File: src/rtl/riscv_ctrl_pkg.sv
// Shared definitions for the multicycle RV32I controller: opcodes, FSM states,
// datapath mux-select codes and the per-state control word decode.
package riscv_ctrl_pkg;

  localparam logic [6:0] OP_LW  = 7'b0000011;
  localparam logic [6:0] OP_SW  = 7'b0100011;
  localparam logic [6:0] OP_R   = 7'b0110011;
  localparam logic [6:0] OP_I   = 7'b0010011;
  localparam logic [6:0] OP_BEQ = 7'b1100011;
  localparam logic [6:0] OP_JAL = 7'b1101111;
  localparam logic [6:0] OP_LUI = 7'b0110111;

  typedef enum logic [3:0] {
    ST_FETCH, ST_DECODE, ST_MEMADR, ST_MEMREAD, ST_MEMWB, ST_MEMWR, ST_EXER,
    ST_EXEI, ST_EXELUI, ST_ALUWB, ST_BEQ, ST_JAL, ST_TRAP
  } state_t;

  localparam logic [1:0] SRC_A_PC      = 2'b00;
  localparam logic [1:0] SRC_A_OLDPC   = 2'b01;
  localparam logic [1:0] SRC_A_RS1     = 2'b10;
  localparam logic [1:0] SRC_B_RS2     = 2'b00;
  localparam logic [1:0] SRC_B_IMM     = 2'b01;
  localparam logic [1:0] SRC_B_FOUR    = 2'b10;
  localparam logic [1:0] ALU_OP_ADD    = 2'b00;
  localparam logic [1:0] ALU_OP_SUB    = 2'b01;
  localparam logic [1:0] ALU_OP_FUNCT  = 2'b10;
  localparam logic [1:0] ALU_OP_LUI    = 2'b11;
  localparam logic [1:0] IMM_I         = 2'b00;
  localparam logic [1:0] IMM_S         = 2'b01;
  localparam logic [1:0] IMM_B         = 2'b10;
  localparam logic [1:0] IMM_J         = 2'b11;
  localparam logic [1:0] RES_ALUOUT    = 2'b00;
  localparam logic [1:0] RES_DATA      = 2'b01;
  localparam logic [1:0] RES_ALURESULT = 2'b10;

  // fetch: ir_write/pc_write gated by mem_ready; branch: pc_write gated by zero.
  typedef struct packed {
    logic       mem_req;
    logic       mem_write;
    logic       adr_src;
    logic       fetch;
    logic       pc_update;
    logic       branch;
    logic       reg_write;
    logic       illegal;
    logic [1:0] alu_src_a;
    logic [1:0] alu_src_b;
    logic [1:0] alu_op;
    logic [1:0] imm_src;
    logic [1:0] result_src;
  } ctrl_t;

  function automatic ctrl_t ctrl_decode(input state_t st, input logic [6:0] op);
    ctrl_t c;
    c = '0;
    case (st)
      ST_FETCH: begin
        c.mem_req    = 1'b1;
        c.fetch      = 1'b1;
        c.alu_src_a  = SRC_A_PC;
        c.alu_src_b  = SRC_B_FOUR;
        c.alu_op     = ALU_OP_ADD;
        c.result_src = RES_ALURESULT;
      end
      ST_DECODE: begin
        c.alu_src_a = SRC_A_OLDPC;
        c.alu_src_b = SRC_B_IMM;
        c.alu_op    = ALU_OP_ADD;
        c.imm_src   = IMM_B;
      end
      ST_MEMADR: begin
        c.alu_src_a = SRC_A_RS1;
        c.alu_src_b = SRC_B_IMM;
        c.imm_src   = (op == OP_SW) ? IMM_S : IMM_I;
      end
      ST_MEMREAD: begin
        c.mem_req = 1'b1;
        c.adr_src = 1'b1;
      end
      ST_MEMWB: begin
        c.result_src = RES_DATA;
        c.reg_write  = 1'b1;
      end
      ST_MEMWR: begin
        c.mem_req   = 1'b1;
        c.mem_write = 1'b1;
        c.adr_src   = 1'b1;
      end
      ST_EXER: begin
        c.alu_src_a = SRC_A_RS1;
        c.alu_src_b = SRC_B_RS2;
        c.alu_op    = ALU_OP_FUNCT;
      end
      ST_EXEI: begin
        c.alu_src_a = SRC_A_RS1;
        c.alu_src_b = SRC_B_IMM;
        c.alu_op    = ALU_OP_FUNCT;
        c.imm_src   = IMM_I;
      end
      ST_EXELUI: begin
        c.alu_src_b = SRC_B_IMM;
        c.alu_op    = ALU_OP_LUI;
      end
      ST_ALUWB: begin
        c.result_src = RES_ALUOUT;
        c.reg_write  = 1'b1;
      end
      ST_BEQ: begin
        c.alu_src_a  = SRC_A_RS1;
        c.alu_src_b  = SRC_B_RS2;
        c.alu_op     = ALU_OP_SUB;
        c.result_src = RES_ALUOUT;
        c.branch     = 1'b1;
      end
      ST_JAL: begin
        c.alu_src_a  = SRC_A_OLDPC;
        c.alu_src_b  = SRC_B_FOUR;
        c.alu_op     = ALU_OP_ADD;
        c.result_src = RES_ALUOUT;
        c.pc_update  = 1'b1;
        c.imm_src    = IMM_J;
      end
      ST_TRAP:  c.illegal = 1'b1;
      default:  c = '0;
    endcase
    return c;
  endfunction

endpackage

File: src/rtl/multicycle_controller_if.sv
// Controller <-> datapath bundle: decode inputs, memory handshake, mux selects,
// enables and performance counters (counters live only with MC_CTRL_PERF_EN).
interface multicycle_controller_if #(
  parameter int CNT_W = 32
);
  logic [6:0]       op;
  logic             zero;
  logic             mem_ready;
  logic             mem_req;
  logic             mem_write;
  logic             adr_src;
  logic             ir_write;
  logic             pc_write;
  logic             reg_write;
  logic [1:0]       alu_src_a;
  logic [1:0]       alu_src_b;
  logic [1:0]       alu_op;
  logic [1:0]       imm_src;
  logic [1:0]       result_src;
  logic             illegal_op;
  logic [CNT_W-1:0] cycle_cnt;
  logic [CNT_W-1:0] instret_cnt;

  modport master (
    input  op, zero, mem_ready,
    output mem_req, mem_write, adr_src, ir_write, pc_write, reg_write,
           alu_src_a, alu_src_b, alu_op, imm_src, result_src, illegal_op,
           cycle_cnt, instret_cnt
  );

  modport slave (
    output op, zero, mem_ready,
    input  mem_req, mem_write, adr_src, ir_write, pc_write, reg_write,
           alu_src_a, alu_src_b, alu_op, imm_src, result_src, illegal_op,
           cycle_cnt, instret_cnt
  );
endinterface

File: src/rtl/mc_next_state.sv
// Combinational next-state logic for the multicycle controller FSM.
module mc_next_state
  import riscv_ctrl_pkg::*;
(
  input  state_t     state,
  input  logic [6:0] op,
  input  logic       mem_ready,
  output state_t     next_state
);

  // NOTE: defaulting every always_comb output first keeps any path from
  // inferring a latch.
  always_comb begin
    next_state = state;
    case (state)
      ST_FETCH:   next_state = mem_ready ? ST_DECODE : ST_FETCH;
      ST_DECODE: begin
        case (op)
          OP_LW, OP_SW: next_state = ST_MEMADR;
          OP_R:         next_state = ST_EXER;
          OP_I:         next_state = ST_EXEI;
          OP_LUI:       next_state = ST_EXELUI;
          OP_BEQ:       next_state = ST_BEQ;
          OP_JAL:       next_state = ST_JAL;
          default:      next_state = ST_TRAP;
        endcase
      end
      ST_MEMADR:  next_state = (op == OP_SW) ? ST_MEMWR : ST_MEMREAD;
      ST_MEMREAD: next_state = mem_ready ? ST_MEMWB : ST_MEMREAD;
      ST_MEMWB:   next_state = ST_FETCH;
      ST_MEMWR:   next_state = mem_ready ? ST_FETCH : ST_MEMWR;
      ST_EXER, ST_EXEI, ST_EXELUI, ST_JAL: next_state = ST_ALUWB;
      ST_ALUWB:   next_state = ST_FETCH;
      ST_BEQ:     next_state = ST_FETCH;
      ST_TRAP:    next_state = ST_TRAP;
      default:    next_state = ST_TRAP;
    endcase
  end

endmodule

File: src/rtl/multicycle_controller.sv
// Moore FSM sequencing the shared-memory multicycle RV32I datapath.
// Optional performance counters are built when MC_CTRL_PERF_EN is defined.
module multicycle_controller
  import riscv_ctrl_pkg::*;
#(
  parameter int CNT_W = 32
) (
  input logic                     clk,
  input logic                     reset,
  multicycle_controller_if.master bus
);

  state_t state_q, state_d;
  ctrl_t  ctrl_q, ctrl_d;

  mc_next_state u_next_state (
    .state      (state_q),
    .op         (bus.op),
    .mem_ready  (bus.mem_ready),
    .next_state (state_d)
  );

  // The control word is decoded from the next state so it registers alongside it.
  always_comb ctrl_d = ctrl_decode(state_d, bus.op);

  // NOTE: sequential state uses non-blocking assignments so every flop samples
  // pre-edge values regardless of statement order.
  always_ff @(posedge clk) begin
    if (reset) begin
      state_q <= ST_FETCH;
      ctrl_q  <= ctrl_decode(ST_FETCH, bus.op);
    end else begin
      state_q <= state_d;
      ctrl_q  <= ctrl_d;
    end
  end

`ifdef MC_CTRL_PERF_EN
  logic [CNT_W-1:0] cycle_q, cycle_d, instret_q, instret_d;
  logic             retire;

  always_comb begin
    retire = (state_q == ST_MEMWB) || (state_q == ST_ALUWB) ||
             (state_q == ST_BEQ) || ((state_q == ST_MEMWR) && bus.mem_ready);
    cycle_d   = cycle_q;
    instret_d = instret_q;
    if (state_q != ST_TRAP) begin
      cycle_d = cycle_q + CNT_W'(1);
      if (retire) instret_d = instret_q + CNT_W'(1);
    end
  end

  always_ff @(posedge clk) begin
    if (reset) begin
      cycle_q   <= '0;
      instret_q <= '0;
    end else begin
      cycle_q   <= cycle_d;
      instret_q <= instret_d;
    end
  end
`endif

  // Reset forces every output low combinationally, even mid-access.
  always_comb begin
    bus.mem_req     = 1'b0;
    bus.mem_write   = 1'b0;
    bus.adr_src     = 1'b0;
    bus.ir_write    = 1'b0;
    bus.pc_write    = 1'b0;
    bus.reg_write   = 1'b0;
    bus.alu_src_a   = 2'b00;
    bus.alu_src_b   = 2'b00;
    bus.alu_op      = 2'b00;
    bus.imm_src     = 2'b00;
    bus.result_src  = 2'b00;
    bus.illegal_op  = 1'b0;
    bus.cycle_cnt   = {CNT_W{1'b0}};
    bus.instret_cnt = {CNT_W{1'b0}};
    if (!reset) begin
      bus.mem_req    = ctrl_q.mem_req;
      bus.mem_write  = ctrl_q.mem_write;
      bus.adr_src    = ctrl_q.adr_src;
      bus.ir_write   = ctrl_q.fetch & bus.mem_ready;
      bus.pc_write   = (ctrl_q.fetch & bus.mem_ready) | ctrl_q.pc_update |
                       (ctrl_q.branch & bus.zero);
      bus.reg_write  = ctrl_q.reg_write;
      bus.alu_src_a  = ctrl_q.alu_src_a;
      bus.alu_src_b  = ctrl_q.alu_src_b;
      bus.alu_op     = ctrl_q.alu_op;
      bus.imm_src    = ctrl_q.imm_src;
      bus.result_src = ctrl_q.result_src;
      bus.illegal_op = ctrl_q.illegal;
`ifdef MC_CTRL_PERF_EN
      bus.cycle_cnt   = cycle_q;
      bus.instret_cnt = instret_q;
`endif
    end
  end

endmodule

File: src/flat_wrapper.sv
// flat-port wrapper written by rule: the top's interface ports become plain ports
module multicycle_controller_flat import riscv_ctrl_pkg::*;
#(
  parameter int CNT_W = 32
)
  (clk, reset, bus_op, bus_zero, bus_mem_ready, bus_mem_req, bus_mem_write, bus_adr_src, bus_ir_write, bus_pc_write, bus_reg_write, bus_alu_src_a, bus_alu_src_b, bus_alu_op, bus_imm_src, bus_result_src, bus_illegal_op, bus_cycle_cnt, bus_instret_cnt);
  multicycle_controller_if #(.CNT_W(CNT_W)) bus_i ();
  input logic clk;
  input logic reset;
  input wire logic [$bits(bus_i.op)-1:0] bus_op;
  input wire logic [$bits(bus_i.zero)-1:0] bus_zero;
  input wire logic [$bits(bus_i.mem_ready)-1:0] bus_mem_ready;
  output wire logic [$bits(bus_i.mem_req)-1:0] bus_mem_req;
  output wire logic [$bits(bus_i.mem_write)-1:0] bus_mem_write;
  output wire logic [$bits(bus_i.adr_src)-1:0] bus_adr_src;
  output wire logic [$bits(bus_i.ir_write)-1:0] bus_ir_write;
  output wire logic [$bits(bus_i.pc_write)-1:0] bus_pc_write;
  output wire logic [$bits(bus_i.reg_write)-1:0] bus_reg_write;
  output wire logic [$bits(bus_i.alu_src_a)-1:0] bus_alu_src_a;
  output wire logic [$bits(bus_i.alu_src_b)-1:0] bus_alu_src_b;
  output wire logic [$bits(bus_i.alu_op)-1:0] bus_alu_op;
  output wire logic [$bits(bus_i.imm_src)-1:0] bus_imm_src;
  output wire logic [$bits(bus_i.result_src)-1:0] bus_result_src;
  output wire logic [$bits(bus_i.illegal_op)-1:0] bus_illegal_op;
  output wire logic [$bits(bus_i.cycle_cnt)-1:0] bus_cycle_cnt;
  output wire logic [$bits(bus_i.instret_cnt)-1:0] bus_instret_cnt;
  assign bus_i.op = bus_op;
  assign bus_i.zero = bus_zero;
  assign bus_i.mem_ready = bus_mem_ready;
  assign bus_mem_req = bus_i.mem_req;
  assign bus_mem_write = bus_i.mem_write;
  assign bus_adr_src = bus_i.adr_src;
  assign bus_ir_write = bus_i.ir_write;
  assign bus_pc_write = bus_i.pc_write;
  assign bus_reg_write = bus_i.reg_write;
  assign bus_alu_src_a = bus_i.alu_src_a;
  assign bus_alu_src_b = bus_i.alu_src_b;
  assign bus_alu_op = bus_i.alu_op;
  assign bus_imm_src = bus_i.imm_src;
  assign bus_result_src = bus_i.result_src;
  assign bus_illegal_op = bus_i.illegal_op;
  assign bus_cycle_cnt = bus_i.cycle_cnt;
  assign bus_instret_cnt = bus_i.instret_cnt;
  multicycle_controller #(.CNT_W(CNT_W)) u_core (.clk(clk), .reset(reset), .bus(bus_i));
endmodule
File: config.mk
export PLATFORM = ihp-sg13g2
export DESIGN_NAME = multicycle_controller_flat
export DESIGN_NICKNAME = d
export VERILOG_FILES = /design/src/rtl/riscv_ctrl_pkg.sv /design/src/rtl/multicycle_controller_if.sv /design/src/rtl/mc_next_state.sv /design/src/rtl/multicycle_controller.sv /design/src/flat_wrapper.sv
export SDC_FILE = /design/constraint.sdc
export NUM_CORES = 1
export LEC_CHECK = 0
export ABC_AREA = 0
export BUFFER_PORTS_ARGS = -buffer_cell sg13g2_buf_2
export CAP_MARGIN = 20
export CORE_UTILIZATION = 47
export DETAILED_ROUTE_END_ITERATION = 10
export PLACE_DENSITY = 0.86
export SLEW_MARGIN = 0
export SYNTH_ARGS = -nofsm -noshare
export SYNTH_HDL_FRONTEND = slang
export SYNTH_SLANG_ARGS = --single-unit
File: constraint.sdc
create_clock -name clk -period 1.4 [get_ports clk]
set_input_delay 0 -clock clk [delete_from_list [all_inputs] [get_ports clk]]
set_output_delay 0 -clock clk [all_outputs]
set_load 0.02 [all_outputs]
# Word level (Yosys, flattened, before mapping)
# Index checks and enable logic that the tools add are counted.
[word_totals]
elab_cells = 93
output_inout_bits = 81
register_bits = 22
[op_classes]
reduce_logical = 13
n_mux = 32
eq_ne = 30
bitwise_logic = 4
[ops]
columns = ["operator", "n"]
rows = [
  ["equality test 4 bit (second input constant)", 9],
  ["equality test 4 x 3 -> 1 bit (second input constant)", 8],
  ["one-hot mux 4 bit (7 select lines)", 1],
  ["one-hot mux 4 bit (6 select lines)", 1],
  ["equality test 7 x 6 -> 1 bit (second input constant)", 3],
  ["two-way mux 1 bit", 17],
  ["equality test 4 x 2 -> 1 bit (second input constant)", 4],
  ["equality test 7 bit (second input constant)", 2],
  ["one-hot mux 2 bit (2 select lines)", 3],
  ["one-hot mux 2 bit (3 select lines)", 2],
  ["OR reduction 2 bit", 6],
  ["OR reduction 4 bit", 3],
  ["two-way mux 2 bit", 5],
  ["two-way mux 3 bit", 3],
  ["equality test 4 x 1 -> 1 bit (second input constant)", 2],
  ["logical NOT 4 bit", 2],
  ["equality test 7 x 2 -> 1 bit (second input constant)", 1],
  ["equality test 7 x 5 -> 1 bit (second input constant)", 1],
  ["OR reduction 3 bit", 2],
  ["bitwise AND 1 bit", 2],
  ["bitwise OR 1 bit", 2],
]

# Logic depth before layout (Yosys ltp)
# Gate-level depths: netlist of the first run.
[depth]
word_depth = 7
ltp_mapped = 8
ltp_nobuf = 7

# Modules after synthesis
# From an unflattened synthesis of the first run, not the netlist that was laid out.
[hier_totals]
cells_unflattened = 214
area_unflattened_um2 = 2839.5
[modules_own_cells]
columns = ["module", "area_per_inst_um2", "cells_per_inst", "seq_area_each_um2", "instances"]
rows = [
  ["multicycle_controller", 2349.6, 164, 1028.8, 1],
  ["mc_next_state", 489.9, 50, 0.0, 1],
]

# Worst setup path before layout of the first run
# Ideal clock, no wire load.
[synth_timing]
path_kind = "flip-flop to flip-flop"
start = "register u_core.state_q[0]"
end = "register u_core.ctrl_q[6] (netlist name)"
t_arrival_ns = 1.086
path_stages_with_launch = 8
setup_time_ns = 0.126
setup_slack_ns = 0.188
path_cell_list = "dfrbpq_1 > nand2b_1 > nand3_1 > o21ai_1 > nand4_1 > and4_2 > a22oi_1 > a21oi_1"
[synth_between]
elab_chain_cells = 6
word_cells_on_any_way = 24
[synth_rtl]
columns = ["item", "line", "source"]
rows = [
  ["start, declared", "multicycle_controller.sv:13", "state_t state_q, state_d;"],
  ["start signal, assigned", "multicycle_controller.sv:33", "state_q <= state_d;"],
  ["equality test 4 x 3 -> 1 bit / equality test 4 bit (equally long branches)", "mc_next_state.sv:15", "case (state)"],
  ["OR reduction 4 bit / OR reduction 3 bit (equally long branches)", "n/a", ""],
  ["one-hot mux 4 bit (7 select lines) *", "mc_next_state.sv:15", ""],
  ["equality test 4 bit (tied with other cells)", "riscv_ctrl_pkg.sv:56", "case (st)"],
  ["OR reduction 4 bit (no line) / OR reduction 2 bit (equally long branches)", "n/a", ""],
  ["one-hot mux 2 bit (2 select lines) *", "riscv_ctrl_pkg.sv:56", ""],
  ["end signal, assigned", "multicycle_controller.sv:31", "ctrl_q <= ctrl_decode(ST_FETCH, bus.op);"],
  ["end signal, assigned", "multicycle_controller.sv:34", "ctrl_q <= ctrl_d;"],
  ["end, declared", "multicycle_controller.sv:14", "ctrl_t ctrl_q, ctrl_d;"],
]
# Every way passes the cells marked *; elsewhere a longest branch is shown, timed or not.
# A chain may end at the register's enable or synchronous reset.

# Worst setup path in the final report of the first run
[layout_timing]
start = "register u_core.state_q[1]"
end = "register u_core.ctrl_q[6] (netlist name)"
# The elaborated chain is that of the path after synthesis.

==> results of run 1 <==
[flip-flops by register name, indices dropped and copies added (netlist names)]
register and count:
u_core.state_q 4, u_core.ctrl_q 17
[worst register-to-register path, stage delays in order, from the launching register on]
cell             delay, ns
sg13g2_dfrbpq_1       0.24
sg13g2_nand2b_2       0.16
sg13g2_nor3_1         0.17
sg13g2_a22oi_1        0.25
sg13g2_xnor2_1        0.16
sg13g2_a22oi_1        0.11
sg13g2_a21oi_1        0.08
[layout by cell type, fill, tap and decap left out, types with 2 or more instances in the layout]
| cell type | instances |
|---|---|
| sg13g2_tielo | 64 |
| sg13g2_buf_2 | 27 |
| sg13g2_dfrbpq_1 | 21 |
| sg13g2_tiehi | 21 |
| sg13g2_nor2b_1 | 16 |
| sg13g2_nand2_1 | 11 |
| sg13g2_buf_1 | 11 |
| sg13g2_a21oi_1 | 9 |
| sg13g2_inv_1 | 9 |
| sg13g2_nor3_1 | 8 |
| sg13g2_nor2_1 | 7 |
| sg13g2_o21ai_1 | 7 |
| sg13g2_and2_1 | 6 |
| sg13g2_nand3_1 | 6 |
| sg13g2_buf_4 | 5 |
| sg13g2_nand2b_1 | 4 |
| sg13g2_or2_1 | 3 |
| sg13g2_or4_1 | 3 |
| sg13g2_a22oi_1 | 3 |
| sg13g2_or3_1 | 3 |
| sg13g2_or3_2 | 2 |
| sg13g2_nand2b_2 | 2 |
| sg13g2_a21o_1 | 2 |
| sg13g2_nand4_1 | 2 |
| sg13g2_nand3b_1 | 2 |
| sg13g2_and3_1 | 2 |
[path summary, 6_finish.rpt]
check / end / startpoint / slack [ns] / cells after the start
max: u_core.ctrl_q[6] / u_core.state_q[1] / 0.10 / 6
min: u_core.ctrl_q[0] / bus_mem_ready / 0.03 / 3
max reg2reg: u_core.ctrl_q[6] / u_core.state_q[1] / 0.10 / 6
min reg2reg: u_core.ctrl_q[11] / u_core.state_q[2] / 0.37 / 2
[layout make-up]
class / count / area, sq um
Fill cell: 315 / 2220
Multi-Input combinational cell: 104 / 1030
Sequential cell: 21 / 1030
Tie cell: 85 / 617
Timing Repair Buffer: 38 / 325
Clock buffer: 5 / 72.6
Inverter: 6 / 32.7
Clock inverter: 3 / 16.3
[logic make-up (layout without fill, tap and decap cells)]
group / Yosys count / after routing
AOI/OAI and AO/OA: 22 / 22
and+or+nand+nor: 81 / 81
xor gates and xnor gates: 1 / 1
DFF: 21 / 21
other: 2 / 85
buffers and inverters: 77 / 52
[repair_timing]
item / CTS / global route
endpoints found under the hold margin: 0 / 0
resized for setup: 0 / 1
setup buffers: 0 / 1
setup endpoints to repair: 0 / 5
[stage by stage]
stage	hold slack (ns)	total power, W	setup TNS (ns)	instance area, sq um
final	0.0318	0.00181	0	3120
after global routing	0.0354	0.00191	-0.00824	3120
after CTS	0.0314	0.00180	0	3110
after detailed placement	0.216	0.00153	0	3020
after global placement	0.211	0.00153	0	3020
after floorplan	0.0947	0.00146	0	3250
[power by group through the flow]
| stage | registers [W] | clock network, W | logic, W |
|---|---|---|---|
| 6_report | 0.000993 | 0.000265 | 0.000551 |
| 5_1_grt | 0.000999 | 0.000296 | 0.000611 |
| 4_1_cts | 0.000993 | 0.000273 | 0.000533 |
| 3_5_place_dp | 0.00100 | 0 | 0.000530 |
| 3_3_place_gp | 0.00100 | 0 | 0.000523 |
| 2_1_floorplan | 0.000986 | 0 | 0.000469 |
[layer usage]
layer	GRT usage, %	vias to the layer above
Metal3	7.99	23
Metal1	-	646
Metal2	16.1	458
Metal4	0	0
Metal5	0	-
==> impl_summary.txt, run 1 <==
----------------------------------------------------
[Synthesis]
  Number of distinct library cell variants in the gate-level netlist after synthesis ... 33
  Average size of a mapped cell ... 13.0 sq um
  Combinational family with the most area after synthesis ... simple AND/OR/NAND/NOR gates
  Syn Inst Count ... 204
  Cell with the most instances after synthesis ... sg13g2_buf_1
  Fraction of post-synthesis cell area in the top cell type by area ... 38.8%
  Xor and xnor fraction of the mapped netlist area ... 0.548%
  Simple logic cell fraction of the synthesized area ... 29.9%
  Cell Area, Synth ... 2650 sq um
  Leading post-synthesis cells by instance count ... 67 x sg13g2_buf_1, 21 x sg13g2_dfrbpq_1, 16 x sg13g2_nor2b_1
  Synthesized flop and latch total ... 21
  Share of synthesized area occupied by flip-flops and latches ... 38.8%
  Share of the synthesized area in compound gates (AO/OA/AOI/OAI) ... 8.22%
  Dominant cell type by area after synthesis ... sg13g2_dfrbpq_1
  Leading register cell type out of synthesis ... sg13g2_dfrbpq_1
  Leading post-synthesis cells by cell area ... sg13g2_dfrbpq_1 39%, sg13g2_buf_1 18%, sg13g2_nor2b_1 5.5%, sg13g2_a21oi_1 3.1%, sg13g2_nand2_1 3.0%
  Multiplexer area fraction after synthesis ... 0%
  Synthesis warning total ... 1

[Placement]
  Post-place setup slack ... 0.107 ns
  # placed instances ... 253
  Detailed placer's ending HPWL ... 4.47 mm
  Routability Congestion ... 0.506
  Number of I/O port buffers ... 27

[Route]
  DRC Markers ... 0
  Violation count after the first detailed-routing iteration ... 76
  Number of antenna-violating nets in the routed design ... 0
  Wire length on Metal2 ... 2.92 mm
  Metal4 wire len ... 91 microns
  Final routed wirelength across all metal layers ... 5.10 mm
  Vias ... 1127
  Via density per instance ... 4.30
  Length of the first detailed-routing pass in iterations ... 4
  Uppermost signal routing layer after detailed routing ... Metal4
  Metal3 Routed Length ... 2.08 mm
  Wire length per cell after detailed routing ... 19.5 microns

[Worst hold path]
  Type of the worst min-delay path ... in -> reg

[Critical path]
  List of cells traversed by the critical path ... nand2b_2 > nor3_1 > a22oi_1 > xnor2_1 > a22oi_1 > a21oi_1
  Endpoint kind of the worst setup timing path ... flip-flop
  Slowest cell on the critical path ... sg13g2_a22oi_1
  Endpoint required time on the critical path ... 1.47 ns
  Startpoint Class ... flip-flop
  Largest driver fanout on the critical path ... 8
  Kind of cell adding the most delay to the critical path ... compound AO/OA/AOI/OAI gates
  Worst path buffer plus inverter count ... 0
  CP Class ... reg -> reg
  Crit path arrival time ... 1.36 ns
  Critical path's most frequent cell ... sg13g2_a22oi_1
  Slowest Stage Delay on Critical Path ... 0.25 ns

[Pwr]
  NetSw ... 0.000500 W
  Total power density per cell area ... 579 nW/um^2
  Leak pwr ... 146 nW
  Switching fraction of total power ... 27.6%
  Worst vdd ir ... 4.61 mV
  Internal Power ... 0.00131 W
  Clock network fraction of design power ... 14.7%
  Logic gate share of total power ... 30.5%
  Share of total power in sequential cells ... 54.9%

[Global routing]
  Antenna violations before repair ... 0
  Maximum number of pins on one net before global-route repair ... 9
  Global-route wire length before repair ... 7.56 mm
  Vias in the first global route ... 1123
  Global-route usage over all layers ... 5.74%
  Remaining global-route overflow ... 0

[Die]
  Floorplan die area ... 12100 sq um
  Ports ... 92
  Initial standard-cell utilization of the core ... 49.6%
  Site row count ... 19
  X dimension of the die ... 110 microns
  Floorplan Core Area ... 5340 sq um
  Well Taps ... 0
  Y dimension of the die ... 110 microns

[Timing]
  Post-Route Skew ... 0.00417 ns
  Max Clk Rate ... 772 MHz
  Tightest Pin Transition ... 0.306 ns
  Hold Violations, Final ... 0
  Final critical-path required period ... 1.30 ns
  Count of final setup violators ... 0
  Period utilisation layout ... 92.5%
  Number of pins exceeding their max-slew limit in the final report ... 0
  Number of max-fanout violations in the final report ... 0
  Unrepaired setup endpoints after global routing ... true
  Worst-case headroom to the max-slew limit ... 87.8%
  Final setup slack of the worst path ... 0.105 ns

[Clock tree]
  Hold buffer count at cts ... 0
  Maximum buffer depth of the clock tree ... 2
  Clock-pin slew of the registers on the worst-case setup and hold paths ... 0.04 ns
  Maximum level of the CTS H-tree ... 2
  TritonCTS clock tree ... done
  Number of sinks handled by clock tree synthesis ... 21
  Number of buffers created by CTS ... 5
  Latest clock arrival within the worst-skew pair ... 0.19 ns
  Root cell of the clock tree ... sg13g2_buf_4

[Layout]
  Area added between synthesis and finish ... 17.9%
  Number of diodes ... 0
  Share of post-route cells with drive strength above 1 ... 15.6%
  NumNets Final ... 272
  Number of cells in the finished layout apart from fillers ... 262
  Final core utilization ... 58.4%

[Outcome]
  Outcome ... complete, no violations

[Run]
  Max_cap viols ... 0

----------------------------------------------------
(Power assumes the default switching activity.)
==> run 2, diff against run 1 <==
--- a/config.mk
+++ b/config.mk
@@ -8,8 +8,8 @@
 export ABC_AREA = 0
 export BUFFER_PORTS_ARGS = -buffer_cell sg13g2_buf_2
-export CAP_MARGIN = 20
 export CORE_UTILIZATION = 47
 export DETAILED_ROUTE_END_ITERATION = 10
 export PLACE_DENSITY = 0.86
+export SKIP_CTS_REPAIR_TIMING = 1
 export SLEW_MARGIN = 0
 export SYNTH_ARGS = -nofsm -noshare
==> constraint.sdc (replaced) <==
create_clock -name clk -period 1.4 [get_ports clk]
set_input_delay 0 -clock clk [delete_from_list [all_inputs] [get_ports clk]]
set_output_delay 0 -clock clk [all_outputs]
set_load 0.005 [all_outputs]
==> impl_summary.txt, run 2 (synthesis gave the netlist of run 1 again) <==
----------------------------------------------------
[Layout]
  NumNets Final ... 273 (+0.37%)
  Share of post-route cells with drive strength above 1 ... 17.1% (+1.5 points)
  Largest registers ranked by flip-flop count ... u_core.ctrl_q (17), u_core.state_q (4)
  Final standard cell area without fillers ... 3150 sq um (+0.93%)
  Number of cells in the finished layout apart from fillers ... 263 (+0.38%)
  Max FFs per register ... 17 (unchanged)
  Commonest non-fill, non-tap cell in the layout ... sg13g2_tielo
  Filler Cell Count ... 311 (-1.3%)
  Most used cells in the layout excluding fill and tap cells ... 64 x sg13g2_tielo, 28 x sg13g2_buf_2, 21 x sg13g2_tiehi
  Area added between synthesis and finish ... 19.0%
  Final core utilization ... 59.0% (+0.54 points)
  Register ranked first by flip-flop count ... u_core.ctrl_q
  Number of diodes ... 0 (unchanged)

[Timing]
  Final critical-path required period ... 1.28 ns (-0.0187 ns)
  Count of final setup violators ... 0 (unchanged)
  Unrepaired setup endpoints after global routing ... false
  Number of pins exceeding their max-slew limit in the final report ... 0 (unchanged)
  Max Clk Rate ... 783 MHz (+1.5%)
  Post-Route Hold Slack ... 0.0266 ns (-0.00516 ns)
  Setup tns final ... 0 ns (unchanged)
  Period utilisation layout ... 91.2% (-1.3 points)
  Post-Route Skew ... 0.00448 ns (+0.000306 ns)
  Worst-case headroom to the max-slew limit ... 88.3% (+0.50 points)
  Tightest Pin Transition ... 0.294 ns (-0.0124 ns)
  Number of max-fanout violations in the final report ... 0 (unchanged)
  Hold Violations, Final ... 0 (unchanged)

[Placement]
  Routability Congestion ... 0.505 (about the same)
  Detailed placer's ending HPWL ... 4.48 mm (+0.39%)
  Placed inst area ... 3020 sq um (about the same)
  # placed instances ... 253 (unchanged)
  Number of I/O port buffers ... 27 (unchanged)

[Critical path]
  Largest driver fanout on the critical path ... 8 (unchanged)
  CP Class ... reg -> reg
  Kind of cell adding the most delay to the critical path ... simple AND/OR/NAND/NOR gates
  Endpoint kind of the worst setup timing path ... flip-flop
  Slowest cell on the critical path ... sg13g2_dfrbpq_2
  Slowest Stage Delay on Critical Path ... 0.22 ns (-0.03 ns)
  Crit path arrival time ... 1.34 ns (-0.02 ns)
  List of cells traversed by the critical path ... nand2b_2 > or4_1 > nand4_1 > buf_4 > and4_2 > nand3_1 > a21oi_1
  Worst path buffer plus inverter count ... 1 (+1)
  Startpoint Class ... flip-flop
  Endpoint required time on the critical path ... 1.46 ns (about the same)

[Pwr]
  Switching fraction of total power ... 24.6% (-3.0 points)
  Internal Power ... 0.00132 W (+1.2%)
  NetSw ... 0.000433 W (-13%)
  Worst vdd ir ... 3.59 mV (-22%)
  Share of total power in sequential cells ... 56.6% (+1.7 points)
  Total power density per cell area ... 558 nW/um^2 (-3.7%)
  Logic gate share of total power ... 28.3% (-2.2 points)
  Clock network fraction of design power ... 15.2% (+0.5 points)
  Leak pwr ... 146 nW (-0.23%)

[Worst hold path]
  Type of the worst min-delay path ... in -> reg

[Route]
  Length of the first detailed-routing pass in iterations ... 4 (unchanged)
  Number of antenna-violating nets in the routed design ... 0 (unchanged)
  Violation count after the first detailed-routing iteration ... 104 (+37%)
  DRC Markers ... 0 (unchanged)
  Wire length per cell after detailed routing ... 19.8 microns (+1.7%)
  Vias ... 1147 (+1.8%)
  Final routed wirelength across all metal layers ... 5.21 mm (+2.1%)
  Via density per instance ... 4.36 (+1.4%)

[Clock tree]
  Number of sinks handled by clock tree synthesis ... 21 (unchanged)
  Maximum buffer depth of the clock tree ... 2 (unchanged)
  Clock-pin slew of the registers on the worst-case setup and hold paths ... 0.04 ns (about the same)
  Maximum level of the CTS H-tree ... 2 (unchanged)
  Number of buffers created by CTS ... 5 (unchanged)
  TritonCTS clock tree ... done
  Latest clock arrival within the worst-skew pair ... 0.19 ns (about the same)
  Root cell of the clock tree ... sg13g2_buf_4

[Global routing]
  Vias in the first global route ... 1165 (+3.7%)
  Antenna violations before repair ... 0 (unchanged)
  Global-route wire length before repair ... 7.91 mm (+4.6%)
  Remaining global-route overflow ... 0 (unchanged)
  Global-route usage over all layers ... 5.97% (+0.23 points)
  Maximum number of pins on one net before global-route repair ... 9 (unchanged)

[Die]
  Y dimension of the die ... 110 microns (unchanged)
  Floorplan die area ... 12100 sq um (unchanged)
  Floorplan Core Area ... 5340 sq um (unchanged)
  X dimension of the die ... 110 microns (unchanged)
  Well Taps ... 0 (unchanged)
  Ports ... 92 (unchanged)
  Site row count ... 19 (unchanged)
  Initial standard-cell utilization of the core ... 49.6% (unchanged)

[Outcome]
  Outcome ... complete, no violations

[Run]
  Max_cap viols ... 0 (unchanged)

----------------------------------------------------
run 2: layout make-up:
class,count,area [sq um],share of cell area (%)
Clock buffer,5,72.6,2.30
Clock inverter,3,16.3,0.518
Inverter,6,32.7,1.04
Multi-Input combinational cell,104,1030,32.7
Sequential cell,21,1030,32.8
Tie cell,85,617,19.6
Timing Repair Buffer,39,350,11.1
run 2: tightest hold or removal path, cell delays in order:
cell and delay (ns):
sg13g2_buf_2 0.10, sg13g2_nand2_1 0.05, sg13g2_nor3_1 0.03
run 2: per-stage QoR:
stage	power, W	setup slack, ns
2_1_floorplan	0.00138	0.188
3_3_place_gp	0.00145	0.108
3_5_place_dp	0.00146	0.0715
4_1_cts	0.00174	0.0559
5_1_grt	0.00187	0.0131
6_report	0.00176	0.123
run 2: final timing paths:
path	startpoint	end	slack, ns	cells past startpoint
worst max register to register	u_core.state_q[1]	u_core.ctrl_q[5]	0.12	7
worst min-delay path	bus_mem_ready	u_core.ctrl_q[0]	0.03	3
worst max-delay path	u_core.state_q[1]	u_core.ctrl_q[5]	0.12	7
worst min register to register	u_core.state_q[2]	u_core.ctrl_q[11]	0.37	2
run 2: metal layers:
layer | track usage, % | share of wire [%] | vias up | wire (microns)
Metal1 | - | - | 653 | -
Metal2 | 16.3 | 57 | 470 | 2950
Metal3 | 8.55 | 41 | 24 | 2150
Metal4 | 0.0397 | 2.1 | 0 | 111
Metal5 | 0 | 0 | - | 0
run 2: power groups by stage:
stage	Clock [W]	Combinational [W]	Sequential [W]
finish	0.000267	0.000497	0.000994
global route	0.000310	0.000556	0.00100
CTS	0.000280	0.000465	0.000992
detailed placement	0	0.000461	0.00100
global placement	0	0.000452	0.00100
floorplan	0	0.000390	0.000986
==> run 3, diff against run 2 <==
CORE_ASPECT_RATIO = 1.4   (was unset)
==> impl_summary.txt, run 3 (synthesis gave the netlist of run 1 again) <==
----------------------------------------------------
[Global routing]
  Vias in the first global route ... 1177 (+1.0%)
  Global-route usage over all layers ... 5.98% (about the same)
  Remaining global-route overflow ... 0 (unchanged)
  Maximum number of pins on one net before global-route repair ... 9 (unchanged)
  Global-route wire length before repair ... 7.78 mm (-1.6%)
  Antenna violations before repair ... 0 (unchanged)

[Route]
  Vias ... 1234 (+7.6%)
  DRC Markers ... 0 (unchanged)
  Wire length per cell after detailed routing ... 20.4 microns (+2.9%)
  Number of antenna-violating nets in the routed design ... 0 (unchanged)
  Violation count after the first detailed-routing iteration ... 131 (+26%)
  Final routed wirelength across all metal layers ... 5.34 mm (+2.5%)
  Metal4 wire len ... 278 microns (+150%)
  Wire length on Metal2 ... 2.77 mm (-6.1%)
  Via density per instance ... 4.71 (+8.0%)
  Metal3 Routed Length ... 2.29 mm (+6.8%)
  Length of the first detailed-routing pass in iterations ... 4 (unchanged)

[Layout]
  Number of diodes ... 0 (unchanged)
  Max FFs per register ... 17 (unchanged)
  Most used cells in the layout excluding fill and tap cells ... 64 x sg13g2_tielo, 28 x sg13g2_buf_2, 21 x sg13g2_dfrbpq_1, 21 x sg13g2_tiehi, 16 x sg13g2_nor2b_1
  Share of post-route cells with drive strength above 1 ... 16.0% (-1.1 points)
  NumNets Final ... 272 (-0.37%)
  Number of cells in the finished layout apart from fillers ... 262 (-0.38%)
  Commonest non-fill, non-tap cell in the layout ... sg13g2_tielo
  Area added between synthesis and finish ... 18.0%
  Final standard cell area without fillers ... 3130 sq um (-0.81%)
  Register ranked first by flip-flop count ... u_core.ctrl_q
  Final core utilization ... 57.2% (-1.8 points)
  Largest registers ranked by flip-flop count ... u_core.ctrl_q (17), u_core.state_q (4)
  Filler Cell Count ... 317 (+1.9%)

[Clock tree]
  TritonCTS clock tree ... done
  Maximum level of the CTS H-tree ... 2 (unchanged)
  Number of buffers created by CTS ... 5 (unchanged)
  Root cell of the clock tree ... sg13g2_buf_4
  Maximum buffer depth of the clock tree ... 2 (unchanged)
  Clock-pin slew of the registers on the worst-case setup and hold paths ... 0.04 ns (about the same)
  Number of sinks handled by clock tree synthesis ... 21 (unchanged)
  Latest clock arrival within the worst-skew pair ... 0.19 ns (about the same)

[Placement]
  Placed inst area ... 3020 sq um (unchanged)
  # placed instances ... 253 (unchanged)
  Routability Congestion ... 0.495 (-2.1%)
  Post-place setup slack ... 0.115 ns (+0.0439 ns)
  Detailed placer's ending HPWL ... 4.56 mm (+1.8%)
  Number of I/O port buffers ... 27 (unchanged)

[Timing]
  Post-Route Skew ... 0.00367 ns (-0.000808 ns)
  Period utilisation layout ... 94.3% (+3.1 points)
  Number of max-fanout violations in the final report ... 0 (unchanged)
  Max Clk Rate ... 758 MHz (-3.3%)
  Tightest Pin Transition ... 0.238 ns (-0.0556 ns)
  Number of pins exceeding their max-slew limit in the final report ... 0 (unchanged)
  Hold Violations, Final ... 0 (unchanged)
  Final setup slack of the worst path ... 0.0800 ns (-0.0434 ns)
  Count of final setup violators ... 0 (unchanged)
  Worst-case headroom to the max-slew limit ... 90.5% (+2.2 points)
  Final critical-path required period ... 1.32 ns (+0.0434 ns)

[Critical path]
  Endpoint kind of the worst setup timing path ... flip-flop
  Crit path arrival time ... 1.38 ns (+0.04 ns)
  List of cells traversed by the critical path ... buf_2 > nand2b_1 > o21ai_1 > o21ai_1 > nand4_1 > and4_2 > nand3_1 > a21oi_1
  Slowest cell on the critical path ... sg13g2_dfrbpq_1
  Worst R2R End ... u_core.ctrl_q[5]
  Critical path's most frequent cell ... sg13g2_o21ai_1
  Endpoint required time on the critical path ... 1.46 ns (about the same)
  Kind of cell adding the most delay to the critical path ... simple AND/OR/NAND/NOR gates
  Number of cells on the worst reg-to-reg path ... 8 (+1)
  Startpoint Class ... flip-flop
  Worst path buffer plus inverter count ... 1 (unchanged)
  RR Startpoint ... u_core.state_q[1]
  Slowest Stage Delay on Critical Path ... 0.23 ns (about the same)
  Slack of the worst reg-to-reg path ... 0.08 ns (-0.04 ns)
  CP Class ... reg -> reg
  Largest driver fanout on the critical path ... 8 (unchanged)

[Worst hold path]
  Type of the worst min-delay path ... in -> reg
  Startpoint of the worst hold path ... bus_mem_ready
  Cell depth of the worst min-delay path ... 3 (unchanged)
  Worst hold path endpoint ... u_core.ctrl_q[0]

[Die]
  Y dimension of the die ... 124 microns (+12%)
  Ports ... 92 (unchanged)
  Floorplan Core Area ... 5470 sq um (+2.3%)
  Initial standard-cell utilization of the core ... 48.5% (-1.1 points)
  Floorplan die area ... 12200 sq um (+0.62%)
  Well Taps ... 0 (unchanged)
  Site row count ... 23 (+4)
  X dimension of the die ... 98.5 microns (-11%)

[Pwr]
  Total power density per cell area ... 559 nW/um^2 (+0.17%)
  Overall Power ... 0.00175 W (-0.64%)
  Worst vdd ir ... 2.79 mV (-22%)
  Leak pwr ... 154 nW (+5.5%)

[Outcome]
  Outcome ... complete, no violations

[Run]
  Max_cap viols ... 0 (unchanged)

----------------------------------------------------
run 3: area by class of cell:
class / instances / area, sq um / share of cell area [%]
flip-flops and latches: 21 / 1030 / 32.9
inverters: 6 / 32.7 / 1.04
tie cells: 85 / 617 / 19.7
clock inverters: 3 / 16.3 / 0.522
repair buffers: 38 / 334 / 10.7
multi-input cells: 104 / 1030 / 32.8
clock buffers: 5 / 72.6 / 2.32
run 3: worst max path at each step:
stage | slack (ns) | to | depth (start not counted) | start
4_1_cts | 0.08 | u_core.ctrl_q[5] | 8 | u_core.state_q[1]
6_report | 0.08 | u_core.ctrl_q[5] | 8 | u_core.state_q[1]
3_5_place_dp | 0.12 | u_core.ctrl_q[17] | 8 | u_core.state_q[1]
3_3_place_gp | 0.17 | u_core.ctrl_q[17] | 8 | bus_op[6]
2_1_floorplan | 0.19 | u_core.ctrl_q[6] | 7 | u_core.state_q[0]
5_1_grt | -0.004 | u_core.ctrl_q[5] | 8 | u_core.state_q[1]
run 3: per-stage QoR:
| step | TNS (ns) | hold slack (ns) |
|---|---|---|
| final | 0 | 0.0309 |
| after global routing | -0.00803 | 0.0427 |
| after CTS | 0 | 0.0195 |
| after detailed placement | 0 | 0.196 |
| after global placement | 0 | 0.198 |
| after floorplan | 0 | 0.0645 |
run 3: per-layer routing:
layer | track usage [%] | part of all wire (%)
Metal5 | 0 | 0
Metal4 | 0.235 | 5.2
Metal2 | 16.2 | 52
Metal3 | 8.36 | 43
run 3: power breakdown:
| group | total [W] | internal (W) | switching [W] |
|---|---|---|---|
| Sequential | 0.000988 | 0.000956 | 0.0000323 |
| Clock | 0.000272 | 0.000138 | 0.000134 |
| Combinational | 0.000487 | 0.000212 | 0.000274 |
| Total | 0.00175 | 0.00131 | 0.000440 |
run 3: worst reg2reg max path: cells and delay by family (launching register included):
family,cells,stage delay (ns)
flip-flops,1,0.23
AO/OA/AOI/OAI,3,0.27
buffers and inverters,1,0.14
AND/OR/NAND/NOR,4,0.55
